This design was run with modified .lib files in place of the original ASAP7 PDK's. Gate delays, capacitances and power were changed (see the excerpt below), so these are not the results of the original ASAP7. The PDK's .lef, .gds and wire RC files are unchanged.

$ cat src/rtl/ifetch_unit_pkg.sv
// Shared types for the instruction-fetch slice: FSM states, default cache size, parcel helper.
// The MISS_B state exists only when IFETCH_RVC_EN is defined.
package ifetch_unit_pkg;

   localparam int unsigned ICACHE_IDX_W_DEF = 6;

   typedef enum logic [1:0] {
      IfIdle,
      IfMissA
`ifdef IFETCH_RVC_EN
      ,
      IfMissB
`endif
   } if_state_e;

   // A parcel whose two low bits are 11 starts a 32-bit instruction.
   function automatic logic parcel_is_full(input logic [15:0] parcel);
      return parcel[1:0] == 2'b11;
   endfunction

endpackage

$ cat src/rtl/ifetch_unit_if.sv
// Decoder-side fetch handshake and memctrl word-read handshake of the fetch unit.
// master: the fetch unit itself; slave: decoder plus memory controller.
interface ifetch_unit_if;

   logic        if_enable;
   logic [31:0] if_addr;
   logic        inst_ready;
   logic        is_c;
   logic [31:0] inst_val;

   logic        mc_req;
   logic [31:0] mc_addr;
   logic        mc_ready;
   logic [31:0] mc_data;

   modport master (
      input  if_enable,
      input  if_addr,
      input  mc_ready,
      input  mc_data,
      output inst_ready,
      output is_c,
      output inst_val,
      output mc_req,
      output mc_addr
   );

   modport slave (
      output if_enable,
      output if_addr,
      output mc_ready,
      output mc_data,
      input  inst_ready,
      input  is_c,
      input  inst_val,
      input  mc_req,
      input  mc_addr
   );

endinterface

$ cat src/rtl/ifetch_unit_icache_array.sv
// Direct-mapped one-word-per-line instruction cache storage with async read, sync write.
// Read port B (the straddle word) is present only when IFETCH_RVC_EN is defined.
module ifetch_unit_icache_array
   import ifetch_unit_pkg::*;
#(
   parameter int unsigned IDX_W = ICACHE_IDX_W_DEF
) (
   input  logic        i_clk,
   input  logic        i_rst,
   input  logic        i_we,
   input  logic [29:0] i_wword,
   input  logic [31:0] i_wdata,
   input  logic [29:0] i_word_a,
   output logic        o_hit_a,
   output logic [31:0] o_data_a
`ifdef IFETCH_RVC_EN
   ,
   input  logic [29:0] i_word_b,
   output logic        o_hit_b,
   output logic [31:0] o_data_b
`endif
);

   localparam int unsigned Lines = 2 ** IDX_W;
   localparam int unsigned TagW  = 30 - IDX_W;

   logic [Lines-1:0] r_valid;
   logic [TagW-1:0]  r_tag  [Lines];
   logic [31:0]      r_data [Lines];

   logic [IDX_W-1:0] w_widx;
   logic [IDX_W-1:0] w_idx_a;

   assign w_widx  = i_wword[IDX_W-1:0];
   assign w_idx_a = i_word_a[IDX_W-1:0];

   assign o_hit_a  = r_valid[w_idx_a] && (r_tag[w_idx_a] == i_word_a[29:IDX_W]);
   assign o_data_a = r_data[w_idx_a];

`ifdef IFETCH_RVC_EN
   logic [IDX_W-1:0] w_idx_b;

   assign w_idx_b  = i_word_b[IDX_W-1:0];
   assign o_hit_b  = r_valid[w_idx_b] && (r_tag[w_idx_b] == i_word_b[29:IDX_W]);
   assign o_data_b = r_data[w_idx_b];
`endif

   always_ff @(posedge i_clk) begin
      if (i_rst) begin
         r_valid <= '0;
      end else if (i_we) begin
         r_valid[w_widx] <= 1'b1;
      end
   end

   // Tag/data need no reset: valid bits gate every use.
   always_ff @(posedge i_clk) begin
      if (i_we) begin
         r_tag[w_widx]  <= i_wword[29:IDX_W];
         r_data[w_widx] <= i_wdata;
      end
   end

endmodule

$ cat src/rtl/ifetch_unit.sv
// Instruction-fetch stage: icache lookup, miss handling toward memctrl, registered output.
// IFETCH_RVC_EN enables 2-byte PCs, compressed parcels and straddling 32-bit instructions.
module ifetch_unit
   import ifetch_unit_pkg::*;
#(
   parameter int unsigned ICACHE_IDX_W = ICACHE_IDX_W_DEF
) (
   input  logic          clk_in,
   input  logic          rst_in,
   input  logic          rdy_in,
   input  logic          clear,
   ifetch_unit_if.master bus
);

   if_state_e   r_state;
   logic        r_out_valid;
   logic [31:0] r_out_addr;
   logic [31:0] r_out_inst;
   logic        r_mc_req;
   logic [31:0] r_mc_addr;

   logic [29:0] w_word_a;
   logic        w_hit_a;
   logic [31:0] w_data_a;
   logic        w_out_match;
   logic        w_lookup;
   logic        w_fill;
   logic        w_hit;
   logic [31:0] w_inst;
   logic [29:0] w_miss_word;

`ifdef IFETCH_RVC_EN
   logic        r_out_c;
   logic [29:0] w_word_b;
   logic        w_hit_b;
   logic [31:0] w_data_b;
   logic [15:0] w_lo;
   logic        w_full;
   logic        w_need_b;
`endif

   assign w_word_a    = bus.if_addr[31:2];
   assign w_out_match = r_out_valid && (r_out_addr == bus.if_addr);
   assign w_lookup    = bus.if_enable && !clear && !w_out_match;
   assign w_fill      = rdy_in && !rst_in && (r_state != IfIdle) && bus.mc_ready;

   ifetch_unit_icache_array #(
      .IDX_W (ICACHE_IDX_W)
   ) u_array (
      .i_clk    (clk_in),
      .i_rst    (rst_in),
      .i_we     (w_fill),
      .i_wword  (r_mc_addr[31:2]),
      .i_wdata  (bus.mc_data),
      .i_word_a (w_word_a),
      .o_hit_a  (w_hit_a),
      .o_data_a (w_data_a)
`ifdef IFETCH_RVC_EN
      ,
      .i_word_b (w_word_b),
      .o_hit_b  (w_hit_b),
      .o_data_b (w_data_b)
`endif
   );

`ifdef IFETCH_RVC_EN
   // Word B wraps naturally in 30 bits, so 0xFFFFFFFC pairs with word 0.
   assign w_word_b    = w_word_a + 30'd1;
   assign w_lo        = bus.if_addr[1] ? w_data_a[31:16] : w_data_a[15:0];
   assign w_full      = parcel_is_full(w_lo);
   assign w_need_b    = bus.if_addr[1] && w_full;
   assign w_hit       = w_hit_a && (!w_need_b || w_hit_b);
   assign w_miss_word = w_hit_a ? w_word_b : w_word_a;
   assign w_inst      = !w_full        ? {16'h0000, w_lo} :
                        bus.if_addr[1] ? {w_data_b[15:0], w_data_a[31:16]} :
                                         w_data_a;
   assign bus.is_c    = r_out_c;
`else
   assign w_hit       = w_hit_a;
   assign w_miss_word = w_word_a;
   assign w_inst      = w_data_a;
   assign bus.is_c    = 1'b0;

`ifndef SYNTHESIS
   a_no_half_pc : assert property (@(posedge clk_in) disable iff (rst_in)
      bus.if_enable |-> !bus.if_addr[1]);
`endif
`endif

   assign bus.inst_ready = w_out_match && bus.if_enable && !clear;
   assign bus.inst_val   = r_out_inst;
   assign bus.mc_req     = r_mc_req;
   assign bus.mc_addr    = r_mc_addr;

   always_ff @(posedge clk_in) begin
      if (rst_in) begin
         r_state     <= IfIdle;
         r_out_valid <= 1'b0;
         r_out_addr  <= '0;
         r_out_inst  <= '0;
         r_mc_req    <= 1'b0;
         r_mc_addr   <= '0;
`ifdef IFETCH_RVC_EN
         r_out_c     <= 1'b0;
`endif
      end else if (rdy_in) begin
         if (clear) begin
            r_out_valid <= 1'b0;
         end
         case (r_state)
            IfIdle: begin
               if (w_lookup) begin
                  if (w_hit) begin
                     r_out_valid <= 1'b1;
                     r_out_addr  <= bus.if_addr;
                     r_out_inst  <= w_inst;
`ifdef IFETCH_RVC_EN
                     r_out_c     <= !w_full;
`endif
                  end else begin
                     r_out_valid <= 1'b0;
                     r_mc_req    <= 1'b1;
                     r_mc_addr   <= {w_miss_word, 2'b00};
`ifdef IFETCH_RVC_EN
                     r_state     <= w_hit_a ? IfMissB : IfMissA;
`else
                     r_state     <= IfMissA;
`endif
                  end
               end
            end
            // Miss states: hold the request; a flush does not abort it.
            default: begin
               if (bus.mc_ready) begin
                  r_mc_req <= 1'b0;
                  r_state  <= IfIdle;
               end
            end
         endcase
      end
   end

endmodule

$ cat src/flat_wrapper.sv
// flat-port wrapper written by rule: the top's interface ports become plain ports
module ifetch_unit_flat import ifetch_unit_pkg::*;
#(
   parameter int unsigned ICACHE_IDX_W = ICACHE_IDX_W_DEF
)
  (clk_in, rst_in, rdy_in, clear, bus_if_enable, bus_if_addr, bus_mc_ready, bus_mc_data, bus_inst_ready, bus_is_c, bus_inst_val, bus_mc_req, bus_mc_addr);
  ifetch_unit_if bus_i ();
  input  logic clk_in;
  input  logic rst_in;
  input  logic rdy_in;
  input  logic clear;
  input wire logic [$bits(bus_i.if_enable)-1:0] bus_if_enable;
  input wire logic [$bits(bus_i.if_addr)-1:0] bus_if_addr;
  input wire logic [$bits(bus_i.mc_ready)-1:0] bus_mc_ready;
  input wire logic [$bits(bus_i.mc_data)-1:0] bus_mc_data;
  output wire logic [$bits(bus_i.inst_ready)-1:0] bus_inst_ready;
  output wire logic [$bits(bus_i.is_c)-1:0] bus_is_c;
  output wire logic [$bits(bus_i.inst_val)-1:0] bus_inst_val;
  output wire logic [$bits(bus_i.mc_req)-1:0] bus_mc_req;
  output wire logic [$bits(bus_i.mc_addr)-1:0] bus_mc_addr;
  assign bus_i.if_enable = bus_if_enable;
  assign bus_i.if_addr = bus_if_addr;
  assign bus_i.mc_ready = bus_mc_ready;
  assign bus_i.mc_data = bus_mc_data;
  assign bus_inst_ready = bus_i.inst_ready;
  assign bus_is_c = bus_i.is_c;
  assign bus_inst_val = bus_i.inst_val;
  assign bus_mc_req = bus_i.mc_req;
  assign bus_mc_addr = bus_i.mc_addr;
  ifetch_unit #(.ICACHE_IDX_W(ICACHE_IDX_W)) u_core (.clk_in(clk_in), .rst_in(rst_in), .rdy_in(rdy_in), .clear(clear), .bus(bus_i));
endmodule
$ cat config.mk
export PLATFORM = asap7
export DESIGN_NAME = ifetch_unit_flat
export DESIGN_NICKNAME = d
export VERILOG_FILES = /design/src/rtl/ifetch_unit_pkg.sv /design/src/rtl/ifetch_unit_if.sv /design/src/rtl/ifetch_unit_icache_array.sv /design/src/rtl/ifetch_unit.sv /design/src/flat_wrapper.sv
export SDC_FILE = /design/constraint.sdc
export NUM_CORES = 2
export LEC_CHECK = 0
export BUFFER_PORTS_ARGS = -buffer_cell BUFx2_ASAP7_75t_R
export CORE_UTILIZATION = 43
export CORNER = WC
export DETAILED_ROUTE_END_ITERATION = 10
export PLACE_DENSITY = 0.66
export SYNTH_ARGS = -nofsm -noshare
export SYNTH_HDL_FRONTEND = slang
export SYNTH_SLANG_ARGS = --single-unit
export WC_NLDM_LIB_FILES = /design/modified/asap7sc7p5t_AO_RVT_SS_nldm_211120.lib /design/modified/asap7sc7p5t_INVBUF_RVT_SS_nldm_220122.lib /design/modified/asap7sc7p5t_OA_RVT_SS_nldm_211120.lib /design/modified/asap7sc7p5t_SIMPLE_RVT_SS_nldm_211120.lib /design/modified/asap7sc7p5t_SEQ_RVT_SS_nldm_220123.lib
$ cat constraint.sdc
# times in ps, capacitances in fF
create_clock -name clk_in -period 670 [get_ports clk_in]
set_clock_uncertainty 20 [all_clocks]
set_input_delay 134 -clock clk_in [delete_from_list [all_inputs] [get_ports clk_in]]
set_output_delay 134 -clock clk_in [all_outputs]
set_load 1 [all_outputs]
$ cat asap7_excerpts/config.mk
# Some lines of asap7/config.mk
# A value set with ?= is a default, which the design's own settings replace.
export DONT_USE_CELLS          = *x1p*_ASAP7* *xp*_ASAP7*
export DONT_USE_CELLS          += SDF* ICG*
export IO_PLACER_H             ?= M4
export IO_PLACER_V             ?= M5
export MIN_ROUTING_LAYER       ?= M2
export MIN_CLK_ROUTING_LAYER   ?= M4
export MAX_ROUTING_LAYER       ?= M7
$ cat asap7_excerpts/tech.lef
# Some lines of asap7/lef/asap7_tech_1x_201209.lef
LAYER M1
  TYPE ROUTING ;
  DIRECTION VERTICAL ;
  PITCH 0.036 ;
  WIDTH 0.018 ;
END M1
LAYER M2
  TYPE ROUTING ;
  DIRECTION HORIZONTAL ;
  WIDTH 0.018 ;
  PITCH 0.045 0.036 ;
END M2
LAYER M3
  TYPE ROUTING ;
  DIRECTION VERTICAL ;
  PITCH 0.036 ;
  WIDTH 0.018 ;
END M3
LAYER M4
  TYPE ROUTING ;
  DIRECTION HORIZONTAL ;
  PITCH 0.048 ;
  WIDTH 0.024 ;
END M4
LAYER M5
  TYPE ROUTING ;
  DIRECTION VERTICAL ;
  PITCH 0.048 ;
  WIDTH 0.024 ;
END M5
LAYER M6
  TYPE ROUTING ;
  DIRECTION HORIZONTAL ;
  PITCH 0.064 ;
  WIDTH 0.032 ;
END M6
LAYER M7
  TYPE ROUTING ;
  DIRECTION VERTICAL ;
  PITCH 0.064 ;
  WIDTH 0.032 ;
  TYPE ROUTING ;
  DIRECTION VERTICAL ;
END M7
# Some lines of asap7/lef/asap7sc7p5t_28_R_1x_220121a.lef
SITE asap7sc7p5t
  CLASS CORE ;
  SIZE 0.054 BY 0.270 ;
END asap7sc7p5t
$ cat asap7_excerpts/setRC.tcl
# Some lines of asap7/setRC.tcl
# kohm/um and fF/um, for estimates until the routed wires are extracted.
set_layer_rc -layer M2 -resistance 4.62311E-02 -capacitance 1.84542E-01
set_layer_rc -layer M3 -resistance 3.63251E-02 -capacitance 1.53955E-01
set_layer_rc -layer M4 -resistance 2.03083E-02 -capacitance 1.89434E-01
set_layer_rc -layer M5 -resistance 1.93005E-02 -capacitance 1.71593E-01
set_layer_rc -layer M6 -resistance 1.18619E-02 -capacitance 1.76146E-01
set_layer_rc -layer M7 -resistance 1.25311E-02 -capacitance 1.47030E-01
set_wire_rc -signal -resistance 3.23151E-02 -capacitance 1.73323E-01
set_wire_rc -clock -resistance 5.13971E-02 -capacitance 1.44549E-01
$ cat asap7_excerpts/modified/cells.lib
/* modified .lib (not the original values) */
/* An excerpt, not the whole library; the values are the modified ones that the flow read. It holds,
   for a selection of cell families, the type with the most instances after synthesis. It also
   covers part of the worst setup path after layout. Delay tables are given for some arcs of that
   path, cut to the rows and columns near its slews and loads. Of an arc's conditions, only those
   that set its delay on the path are kept. Further tables are examples, with their first few index
   points only. Units and nominal conditions, the same in each file, are given once. Other cells,
   attributes and tables are omitted. */
/* /design/modified/asap7sc7p5t_AO_RVT_SS_nldm_211120.lib (modified) */
library (asap7sc7p5t_AO_RVT_SS_nldm_211120) {
  delay_model : table_lookup;
  capacitive_load_unit (1,ff);
  leakage_power_unit : "1pW";
  time_unit : "1ps";
  voltage_unit : "1V";
  nom_voltage : 0.63;
  lu_table_template (delay_template_7x7_x1) {
    variable_1 : input_net_transition;
    variable_2 : total_output_net_capacitance;
  }
  power_lut_template (power_template_7x7_x1) {
    variable_1 : input_transition_time;
    variable_2 : total_output_net_capacitance;
  }
  cell (AO21x1_ASAP7_75t_R) {
    area : 0.08748;
    leakage_power () {
      value : 925.431;
    }
    pin (Y) {
      direction : output;
      function : "(A1 * A2) + (B)";
      timing () {
        related_pin : "A1";
        timing_sense : positive_unate;
        timing_type : combinational;
        cell_rise (delay_template_7x7_x1) {
          index_1 ("5, 10");
          index_2 ("0.72, 1.44, 2.88");
          values ( \
            "20.8508, 25.2878, 33.4623", \
            "21.9178, 26.3574, 34.5307" \
          );
        }
      }
      internal_power () {
        related_pin : "B";
        when : "(!A1 * !A2)";
        rise_power (power_template_7x7_x1) {
          index_1 ("5, 10");
          index_2 ("0.72, 1.44");
          values ( \
            "0.0866958, 0.0895398", \
            "0.0841845, 0.0871386" \
          );
        }
      }
    }
    pin (A1) {
      direction : input;
      capacitance : 0.442475;
      rise_capacitance : 0.442475;
      fall_capacitance : 0.436072;
    }
    pin (A2) {
      direction : input;
      capacitance : 0.454297;
      rise_capacitance : 0.454092;
      fall_capacitance : 0.454297;
    }
    pin (B) {
      direction : input;
      capacitance : 0.455061;
      rise_capacitance : 0.451793;
      fall_capacitance : 0.455061;
    }
  }
}
/* /design/modified/asap7sc7p5t_INVBUF_RVT_SS_nldm_220122.lib (modified) */
library (asap7sc7p5t_INVBUF_RVT_SS_nldm_211120) {
  lu_table_template (delay_template_7x7_x1) {
    variable_1 : input_net_transition;
    variable_2 : total_output_net_capacitance;
  }
  cell (BUFx2_ASAP7_75t_R) {
    area : 0.0729;
    leakage_power () {
      value : 1791.61;
    }
    pin (Y) {
      direction : output;
      function : "A";
    }
    pin (A) {
      direction : input;
      capacitance : 0.450785;
      rise_capacitance : 0.450785;
      fall_capacitance : 0.450674;
    }
  }
  cell (BUFx3_ASAP7_75t_R) {
    area : 0.08748;
    pin (Y) {
      direction : output;
      function : "A";
      timing () {
        related_pin : "A";
        timing_sense : positive_unate;
        timing_type : combinational;
        cell_fall (delay_template_7x7_x1) {
          index_1 ("20, 40");
          index_2 ("1.44, 2.88");
          values ( \
            "25.8743, 28.7896", \
            "31.8537, 34.7468" \
          );
        }
      }
    }
    pin (A) {
      direction : input;
      capacitance : 0.523059;
      rise_capacitance : 0.523014;
      fall_capacitance : 0.523059;
    }
  }
  cell (INVx1_ASAP7_75t_R) {
    area : 0.04374;
    leakage_power () {
      value : 615.227;
    }
    pin (Y) {
      direction : output;
      function : "!A";
    }
    pin (A) {
      direction : input;
      capacitance : 0.538252;
      rise_capacitance : 0.538252;
      fall_capacitance : 0.537644;
    }
  }
  cell (INVx2_ASAP7_75t_R) {
    area : 0.05832;
    pin (Y) {
      direction : output;
      function : "!A";
      timing () {
        related_pin : "A";
        timing_sense : negative_unate;
        timing_type : combinational;
        cell_rise (delay_template_7x7_x1) {
          index_1 ("10, 20");
          index_2 ("1.44, 2.88, 5.76");
          values ( \
            "7.55095, 10.8334, 17.2396", \
            "9.9567, 13.3782, 19.7814" \
          );
        }
      }
    }
    pin (A) {
      direction : input;
      capacitance : 1.0317;
      rise_capacitance : 1.0317;
      fall_capacitance : 1.03011;
    }
  }
}
/* /design/modified/asap7sc7p5t_OA_RVT_SS_nldm_211120.lib (modified) */
library (asap7sc7p5t_OA_RVT_SS_nldm_211120) {
  lu_table_template (delay_template_7x7_x1) {
    variable_1 : input_net_transition;
    variable_2 : total_output_net_capacitance;
  }
  cell (OA21x2_ASAP7_75t_R) {
    area : 0.10206;
    leakage_power () {
      value : 1422.54;
    }
    pin (Y) {
      direction : output;
      function : "(A1 * B) + (A2 * B)";
      timing () {
        related_pin : "A1";
        timing_sense : positive_unate;
        timing_type : combinational;
        cell_rise (delay_template_7x7_x1) {
          index_1 ("5, 10");
          index_2 ("1.44, 2.88");
          values ( \
            "32.3111, 38.5195", \
            "33.9494, 40.1663" \
          );
        }
      }
    }
    pin (A1) {
      direction : input;
      capacitance : 0.446314;
      rise_capacitance : 0.442248;
      fall_capacitance : 0.446314;
    }
    pin (A2) {
      direction : input;
      capacitance : 0.472344;
      rise_capacitance : 0.472344;
      fall_capacitance : 0.471666;
    }
    pin (B) {
      direction : input;
      capacitance : 0.462499;
      rise_capacitance : 0.462499;
      fall_capacitance : 0.457226;
    }
  }
}
/* /design/modified/asap7sc7p5t_SIMPLE_RVT_SS_nldm_211120.lib (modified) */
library (asap7sc7p5t_SIMPLE_RVT_SS_nldm_211120) {
  lu_table_template (delay_template_7x7_x1) {
    variable_1 : input_net_transition;
    variable_2 : total_output_net_capacitance;
  }
  power_lut_template (power_template_7x7_x1) {
    variable_1 : input_transition_time;
    variable_2 : total_output_net_capacitance;
  }
  cell (AND2x2_ASAP7_75t_R) {
    area : 0.08748;
    leakage_power () {
      value : 1513.17;
    }
    pin (Y) {
      direction : output;
      function : "(A * B)";
    }
    pin (A) {
      direction : input;
      capacitance : 0.393796;
      rise_capacitance : 0.393796;
      fall_capacitance : 0.384696;
    }
    pin (B) {
      direction : input;
      capacitance : 0.431541;
      rise_capacitance : 0.431101;
      fall_capacitance : 0.431541;
    }
  }
  cell (AND3x1_ASAP7_75t_R) {
    area : 0.08748;
    pin (Y) {
      direction : output;
      function : "(A * B * C)";
      timing () {
        related_pin : "A";
        timing_sense : positive_unate;
        timing_type : combinational;
        cell_rise (delay_template_7x7_x1) {
          index_1 ("5, 10");
          index_2 ("0.72, 1.44, 2.88");
          values ( \
            "31.3921, 37.1028, 47.01", \
            "32.5771, 38.2541, 48.1896" \
          );
        }
      }
    }
    pin (A) {
      direction : input;
      capacitance : 0.482828;
      rise_capacitance : 0.4814;
      fall_capacitance : 0.482828;
    }
    pin (B) {
      direction : input;
      capacitance : 0.449797;
      rise_capacitance : 0.449797;
      fall_capacitance : 0.441746;
    }
    pin (C) {
      direction : input;
      capacitance : 0.449102;
      rise_capacitance : 0.449102;
      fall_capacitance : 0.439495;
    }
  }
  cell (NAND2x1_ASAP7_75t_R) {
    area : 0.08748;
    leakage_power () {
      value : 744.527;
    }
    pin (Y) {
      direction : output;
      function : "(!A) + (!B)";
      timing () {
        related_pin : "A";
        timing_sense : negative_unate;
        timing_type : combinational;
        cell_rise (delay_template_7x7_x1) {
          index_1 ("5, 10");
          index_2 ("0.72, 1.44");
          values ( \
            "10.5673, 13.9181", \
            "11.7281, 15.1076" \
          );
        }
      }
      internal_power () {
        related_pin : "B";
        rise_power (power_template_7x7_x1) {
          index_1 ("5, 10, 20");
          index_2 ("0.72, 1.44");
          values ( \
            "0.185801, 0.191612", \
            "0.17817, 0.185447", \
            "0.172244, 0.17617" \
          );
        }
      }
    }
    pin (A) {
      direction : input;
      capacitance : 0.832409;
      rise_capacitance : 0.832409;
      fall_capacitance : 0.803178;
    }
    pin (B) {
      direction : input;
      capacitance : 0.832;
      rise_capacitance : 0.831917;
      fall_capacitance : 0.832;
    }
  }
  cell (NOR2x1_ASAP7_75t_R) {
    area : 0.08748;
    leakage_power () {
      value : 1014.4;
    }
    pin (Y) {
      direction : output;
      function : "(!A * !B)";
      timing () {
        related_pin : "A";
        timing_sense : negative_unate;
        timing_type : combinational;
        cell_rise (delay_template_7x7_x1) {
          index_1 ("5, 10, 20");
          index_2 ("0.72, 1.44, 2.88");
          values ( \
            "10.1796, 13.5742, 20.2893", \
            "11.3711, 14.7908, 21.5335", \
            "13.4336, 16.8789, 23.6626" \
          );
        }
      }
    }
    pin (A) {
      direction : input;
      capacitance : 0.629937;
      rise_capacitance : 0.611772;
      fall_capacitance : 0.629937;
    }
    pin (B) {
      direction : input;
      capacitance : 0.640288;
      rise_capacitance : 0.640288;
      fall_capacitance : 0.639134;
    }
  }
  cell (OR3x1_ASAP7_75t_R) {
    area : 0.08748;
    leakage_power () {
      value : 781.131;
    }
    pin (Y) {
      direction : output;
      function : "(A) + (B) + (C)";
    }
    pin (A) {
      direction : input;
      capacitance : 0.411884;
      rise_capacitance : 0.411884;
      fall_capacitance : 0.411329;
    }
    pin (B) {
      direction : input;
      capacitance : 0.383177;
      rise_capacitance : 0.378232;
      fall_capacitance : 0.383177;
    }
    pin (C) {
      direction : input;
      capacitance : 0.383568;
      rise_capacitance : 0.376868;
      fall_capacitance : 0.383568;
    }
  }
  cell (OR5x1_ASAP7_75t_R) {
    area : 0.11664;
    pin (Y) {
      direction : output;
      function : "(A) + (B) + (C) + (D) + (E)";
      timing () {
        related_pin : "A";
        timing_sense : positive_unate;
        timing_type : combinational;
        cell_fall (delay_template_7x7_x1) {
          index_1 ("10, 20, 40, 80");
          index_2 ("0.72, 1.44, 2.88, 5.76");
          values ( \
            "52.7313, 59.0293, 68.9965, 85.0409", \
            "54.1208, 60.4241, 70.4032, 86.4668", \
            "57.8513, 64.1392, 74.1014, 90.165", \
            "66.5229, 72.8303, 82.7929, 98.9146" \
          );
        }
      }
    }
    pin (A) {
      direction : input;
      capacitance : 0.362293;
      rise_capacitance : 0.362293;
      fall_capacitance : 0.360732;
    }
    pin (B) {
      direction : input;
      capacitance : 0.326054;
      rise_capacitance : 0.321377;
      fall_capacitance : 0.326054;
    }
    pin (C) {
      direction : input;
      capacitance : 0.324896;
      rise_capacitance : 0.318807;
      fall_capacitance : 0.324896;
    }
    pin (D) {
      direction : input;
      capacitance : 0.325856;
      rise_capacitance : 0.318684;
      fall_capacitance : 0.325856;
    }
    pin (E) {
      direction : input;
      capacitance : 0.353752;
      rise_capacitance : 0.345839;
      fall_capacitance : 0.353752;
    }
  }
  cell (TIELOx1_ASAP7_75t_R) {
    area : 0.04374;
    leakage_power () {
      value : 1.3943;
    }
    pin (L) {
      direction : output;
      function : "0";
    }
  }
  cell (XNOR2x2_ASAP7_75t_R) {
    area : 0.16038;
    leakage_power () {
      value : 2295.97;
    }
    pin (Y) {
      direction : output;
      function : "(A * B) + (!A * !B)";
      timing () {
        related_pin : "B";
        timing_sense : negative_unate;
        timing_type : combinational;
        when : "!A";
        cell_fall (delay_template_7x7_x1) {
          index_1 ("10, 20, 40");
          index_2 ("5.76, 11.52, 23.04");
          values ( \
            "47.3003, 58.1478, 78.2131", \
            "49.4156, 60.2652, 80.3313", \
            "53.2057, 64.0472, 84.1155" \
          );
        }
      }
    }
    pin (A) {
      direction : input;
      capacitance : 0.884147;
      rise_capacitance : 0.883349;
      fall_capacitance : 0.884147;
    }
    pin (B) {
      direction : input;
      capacitance : 0.841615;
      rise_capacitance : 0.841615;
      fall_capacitance : 0.758175;
    }
  }
}
/* /design/modified/asap7sc7p5t_SEQ_RVT_SS_nldm_220123.lib (modified) */
library (asap7sc7p5t_SEQ_RVT_SS_nldm_220123) {
  lu_table_template (delay_template_7x7) {
    variable_1 : input_net_transition;
    variable_2 : total_output_net_capacitance;
  }
  power_lut_template (passive_power_template_7x1) {
    variable_1 : input_transition_time;
  }
  cell (DFFHQNx1_ASAP7_75t_R) {
    area : 0.2916;
    leakage_power () {
      value : 2392.66;
    }
    pin (QN) {
      direction : output;
      function : "IQN";
      timing () {
        related_pin : "CLK";
        timing_sense : non_unate;
        timing_type : rising_edge;
        cell_rise (delay_template_7x7) {
          index_1 ("10, 20");
          index_2 ("1.44, 2.88, 5.76");
          values ( \
            "57.1856, 66.3238, 81.7323", \
            "59.8686, 69.0033, 84.4179" \
          );
        }
      }
    }
    pin (CLK) {
      direction : input;
      capacitance : 0.330512;
      rise_capacitance : 0.33046;
      fall_capacitance : 0.330512;
      internal_power () {
        when : "(!D * !QN)";
        fall_power (passive_power_template_7x1) {
          index_1 ("5, 10, 20");
          values ( \
            "0.546075, 0.543531, 0.538573" \
          );
        }
      }
    }
    pin (D) {
      direction : input;
      capacitance : 0.388297;
      rise_capacitance : 0.388297;
      fall_capacitance : 0.383806;
    }
    ff (IQN,IQNN) {
      clocked_on : "CLK";
      next_state : "!D";
    }
  }
}
Results with the modified .lib:
==> Use of the excerpt's cells after synthesis <==
{ "synth_cells_by_type": {"columns": ["lib_cell", "count", "area_um2"], "rows": [
  ["DFFHQNx1", 3744, 1091.750],
  ["AO21x1", 3572, 312.479],
  ["NAND2x1", 2432, 212.751],
  ["BUFx2", 1905, 138.874],
  ["OA21x2", 1769, 180.544],
  ["NOR2x1", 1735, 151.778],
  ["AND2x2", 1021, 89.317],
  ["INVx1", 809, 35.386],
  ["AND3x1", 470, 41.116],
  ["OR3x1", 317, 27.731],
  ["BUFx3", 101, 8.835],
  ["XNOR2x2", 24, 3.849],
  ["OR5x1", 11, 1.283],
  ["TIELOx1", 1, 0.044],
  ["other types (27)", 1983, 233.222],
  ["total", 19894, 2528.959]
]} }

==> Worst setup path after layout, arc by arc <==
Extracted parasitics: loads include the wires, and delays are computed at the effective capacitance, not at the whole load.
{ "layout_launch": {"path_kind": "reg-to-output", "launch_clk_at_ps": 150.7} }
{ "layout_arcs": {"columns": ["lib_cell", "arc", "edges", "input_wire_delay_ps", "input_transition_ps", "load_cap_fF", "cell_delay_ps", "out_arrival_ps"], "rows": [
  ["DFFHQNx1", "CLK -> QN", "rise -> rise", 0.0, 17.5, 2.03, 62.8, 213.5],
  ["XNOR2x2", "B -> Y", "rise -> fall", 0.2, 34.8, 7.03, 52.5, 266.2],
  ["OR4x1", "B -> Y", "fall -> fall", 5.5, 39.2, 1.09, 56.3, 328.0],
  ["OR4x1", "C -> Y", "fall -> fall", 0.2, 23.3, 0.65, 52.2, 380.4],
  ["OR5x1", "A -> Y", "fall -> fall", 0.1, 18.9, 0.59, 52.8, 433.2],
  ["OR5x1", "A -> Y", "fall -> fall", 0.1, 21.4, 2.10, 65.0, 498.3],
  ["BUFx3", "A -> Y", "fall -> fall", 0.5, 37.4, 1.08, 30.3, 529.2],
  ["INVx2", "A -> Y", "fall -> rise", 0.1, 10.2, 0.61, 5.7, 535.0],
  ["AND3x1", "A -> Y", "rise -> rise", 0.1, 5.2, 0.70, 31.2, 566.3],
  ["BUFx3", "A -> Y", "rise -> rise", 0.1, 18.9, 1.41, 22.9, 589.2]
]} }
{ "layout_capture": {"t_arrival_ps": 589.4, "required_ps": 516.0, "slack_ps": -73.4} }

Results with the modified .lib:
==> impl_metrics.yaml <==
run_status:
  status: "complete, but fails checks"
  violations: "setup timing"
setup_path:
  r2r_end: "u_core.bus.inst_val[5]"
  start_kind: "flip-flop"
  cp_data_arrival_time_ps: 589
  r2r_start: "u_core.u_array.r_tag[11][7]"
  rr_worst_depth: 14
  r2r_slack_ps: -31
  path_max_fanout: 2
  crit_type: "flip-flop to primary output"
  cp-end-kind: "primary output"
  required_ps: 516
timing:
  fin_ws_ps: -73.4
  whs_ps: 35.3
  hold_viol_final: 0
  maxSlewViolCount: 0
  setup_tns_ps: -5332
  finalCritPeriodShare_pct: 111
  setup_viol: 97
  worst_pin_slew_ps: 316
  rsz0062_at_grt: "yes"
  clock.fmax_mhz: 1350
  relSlewSlack_pct: 1.29
  min_period_ps: 743
worst_hold_path:
  whs_path_depth: 1
  hold_path_end: "u_core.u_array.r_valid[21]"
  min-delay-start: "u_core.u_array.r_valid[21]"
  hp-class: "flip-flop to flip-flop"
placement:
  place.gp.congestion: 0.626
  hpwl_um: 49500
  port_buffers: 133
routing:
  postRouteAntennaNets: 0
  drt_iter0_markers: 4213
  vias: 185000
  drc_errors: 0
  totalWireLength_um: 75500
  vias_per_cell: 8.91
  post_drt_wl_per_cell_um: 3.64
  dr.pass1.iters: 5
pwr:
  internal_power_mw: 10.2
  irDropWorstVdd_uv: 2930
  netSwitchingFraction_pct: 17.3
  p_leak_nw: 28100
  seq_power_share_pct: 53.0
  p_comb_share_pct: 8.4
  pwr-share-clk_pct: 38.6
  p_per_area_mw_per_mm2: 4570
  power_mw: 12.3
  power.net_switching_mw: 2.13
floorplanning:
  boundaryPins: 137
  fp-row-count: 283
  die_area_mm2: 0.00619
  die_h_um: 78.7
  dieWidth_um: 78.7
  core_mm2: 0.00585
  start_util_pct: 43.2
grt:
  grt_overflow_total: 0
  track_usage_pct: 13.8
  grt_pass1_vias: 151000
  grt_max_degree: 94
  grt_pass1_wl_um: 103000
cts:
  h-tree-depth: 4
  clkSlewWorstSetupHoldPaths_ps: 18
  clockRootBuffer: "BUFx16f"
  cts_tree: "done"
  clock_sinks: 3744
  insertion_delay_ps: 156
  clock_path_buffers: 4
  numCtsBuffers: 207
logic_synthesis:
  yosys.area.top_type: "DFFHQNx1"
  yosys_warnings: 1
  synthArstFlopShare_pct: 0
  ys.flop_type: "DFFHQNx1"
  synth_seq_cells: 3744
  synth_top_area_share_pct: 43.2
  synth_seq_area_share_pct: 43.2
  yosysMostFrequentCell: "DFFHQNx1"
  avgSynthCellArea_um2: 0.127
  synthTopCellsByArea: "DFFHQNx1, AO21x1, NAND2x1, OA21x2, NOR2x1"
  syn_area_mm2: 0.00253
  yosysUniqueCellTypes: 41
  synthTopCellsByCount: "DFFHQNx1, AO21x1, NAND2x1, BUFx2, OA21x2"
  syn_inst: 19900
cells_and_area:
  final_util_pct: 46.0
  multiInputGateArea_mm2: 0.00125
  final-seq-area_mm2: 0.00109
  drive_above_1_share_pct: 30.8
  nNetsFinal: 19600
  antenna_cells: 0
  area_growth_syn_to_layout_pct: 6.59
  fill_cells: 28100
job:
  max-cap-violations: 0
-- worst max-delay path by stage --
stage                                    endpoint  cells after the start                  from  slack, ps
after floorplan           u_core.bus.inst_val[11]                     14        bus_if_addr[3]        -61
after global placement     u_core.bus.inst_val[5]                     17        bus_if_addr[2]       -226
after detailed placement  u_core.bus.inst_val[16]                     17        bus_if_addr[2]       -229
after CTS                          bus_inst_ready                      9  u_core.r_out_addr[0]       -112
after global routing               bus_inst_ready                      9  u_core.r_out_addr[0]        -98
final                              bus_inst_ready                      9  u_core.r_out_addr[0]        -73
-- per-stage QoR --
stage               worst slack, ps  cell area [um^2]  cells
CTS                            -112              2670  20600
global route                  -98.5              2700  20700
floorplan                     -61.0              2540  19900
finish                        -73.4              2700  20700
detailed placement             -229              2550  20200
global placement               -226              2550  20200
-- registers in the layout (all words and copies together) (netlist names) --
name                    count
u_core.bus.mc_req           1
u_core.u_array.r_valid     64
u_core.u_array.r_data    2048
u_core.u_array.r_tag     1536
u_core.bus.inst_val        32
u_core.r_out_valid          1
u_core.r_out_addr          32
u_core.bus.mc_addr         30
-- critical path: stages (launching register included) --
cell and delay [ps]:
DFFHQNx1 63, XNOR2x2 53, OR4x1 56, OR4x1 52, OR5x1 53, OR5x1 65
BUFx3 30, INVx2 6, AND3x1 31, BUFx3 23
-- final cells by class --
class | count | share of cell area (%)
Timing Repair inverter | 1 | 0.0119
Timing Repair Buffer | 1479 | 6.42
Sequential cell | 3744 | 40.5
Inverter | 810 | 1.35
Multi-Input combinational cell | 13300 | 46.5
Clock buffer | 303 | 3.79
Tap cell | 993 | 1.07
Tie cell | 3 | 0.00487
Clock inverter | 73 | 0.336
-- layout by cell type (no fill, tap or decap), types with 192 or more instances in the layout --
| cell type | n |
|---|---|
| BUFx3 | 720 |
| AND2x2 | 1012 |
| NOR2x1 | 1733 |
| INVx1 | 782 |
| AND3x1 | 466 |
| BUFx24 | 192 |
| AO21x1 | 3569 |
| OA21x2 | 1769 |
| BUFx6f | 531 |
| OR2x2 | 290 |
| OA211x2 | 1009 |
| NAND2x1 | 2431 |
| OR3x1 | 317 |
| DFFHQNx1 | 3743 |
-- routing by layer --
| layer | global-route usage [%] | wire, um | share of wire (%) |
|---|---|---|---|
| M5 | 1.74 | 1500 | 2.0 |
| M3 | 28.2 | 36100 | 48 |
| M2 | 32.9 | 27200 | 36 |
| M4 | 4.04 | 10500 | 14 |
| M6 | 0.0633 | 60 | 0.080 |
| M7 | 0.0493 | 46 | 0.061 |
-- kinds of logic after synthesis --
| kind of cell | Yosys count | share of synthesized area (%) |
|---|---|---|
| compound gates | 6917 | 27.2 |
| xor+xnor | 27 | 0.172 |
| buf+inv | 2831 | 7.32 |
| flops | 3744 | 43.2 |
| other cells | 1 | 0.00173 |
| simple gates | 6374 | 22.1 |
-- what timing repair did --
item,in CTS,in global routing
gates cloned,5,34
endpoints found under the setup margin,96,97
pin swaps,16,160
hold buffers,12,0
endpoints found under the hold margin,52,0
setup buffers,11,85
gates resized for setup,51,272
-- power by group through the flow --
stage	clock network, mW	logic (mW)	registers [mW]
after floorplan	0	0.795	6.69
after CTS	4.74	0.995	6.53
after detailed placement	0	0.987	6.70
after global placement	0	0.986	6.70
final	4.76	1.04	6.52
after global routing	4.90	1.06	6.52
Note: power is estimated with default switching activity, not from simulation.
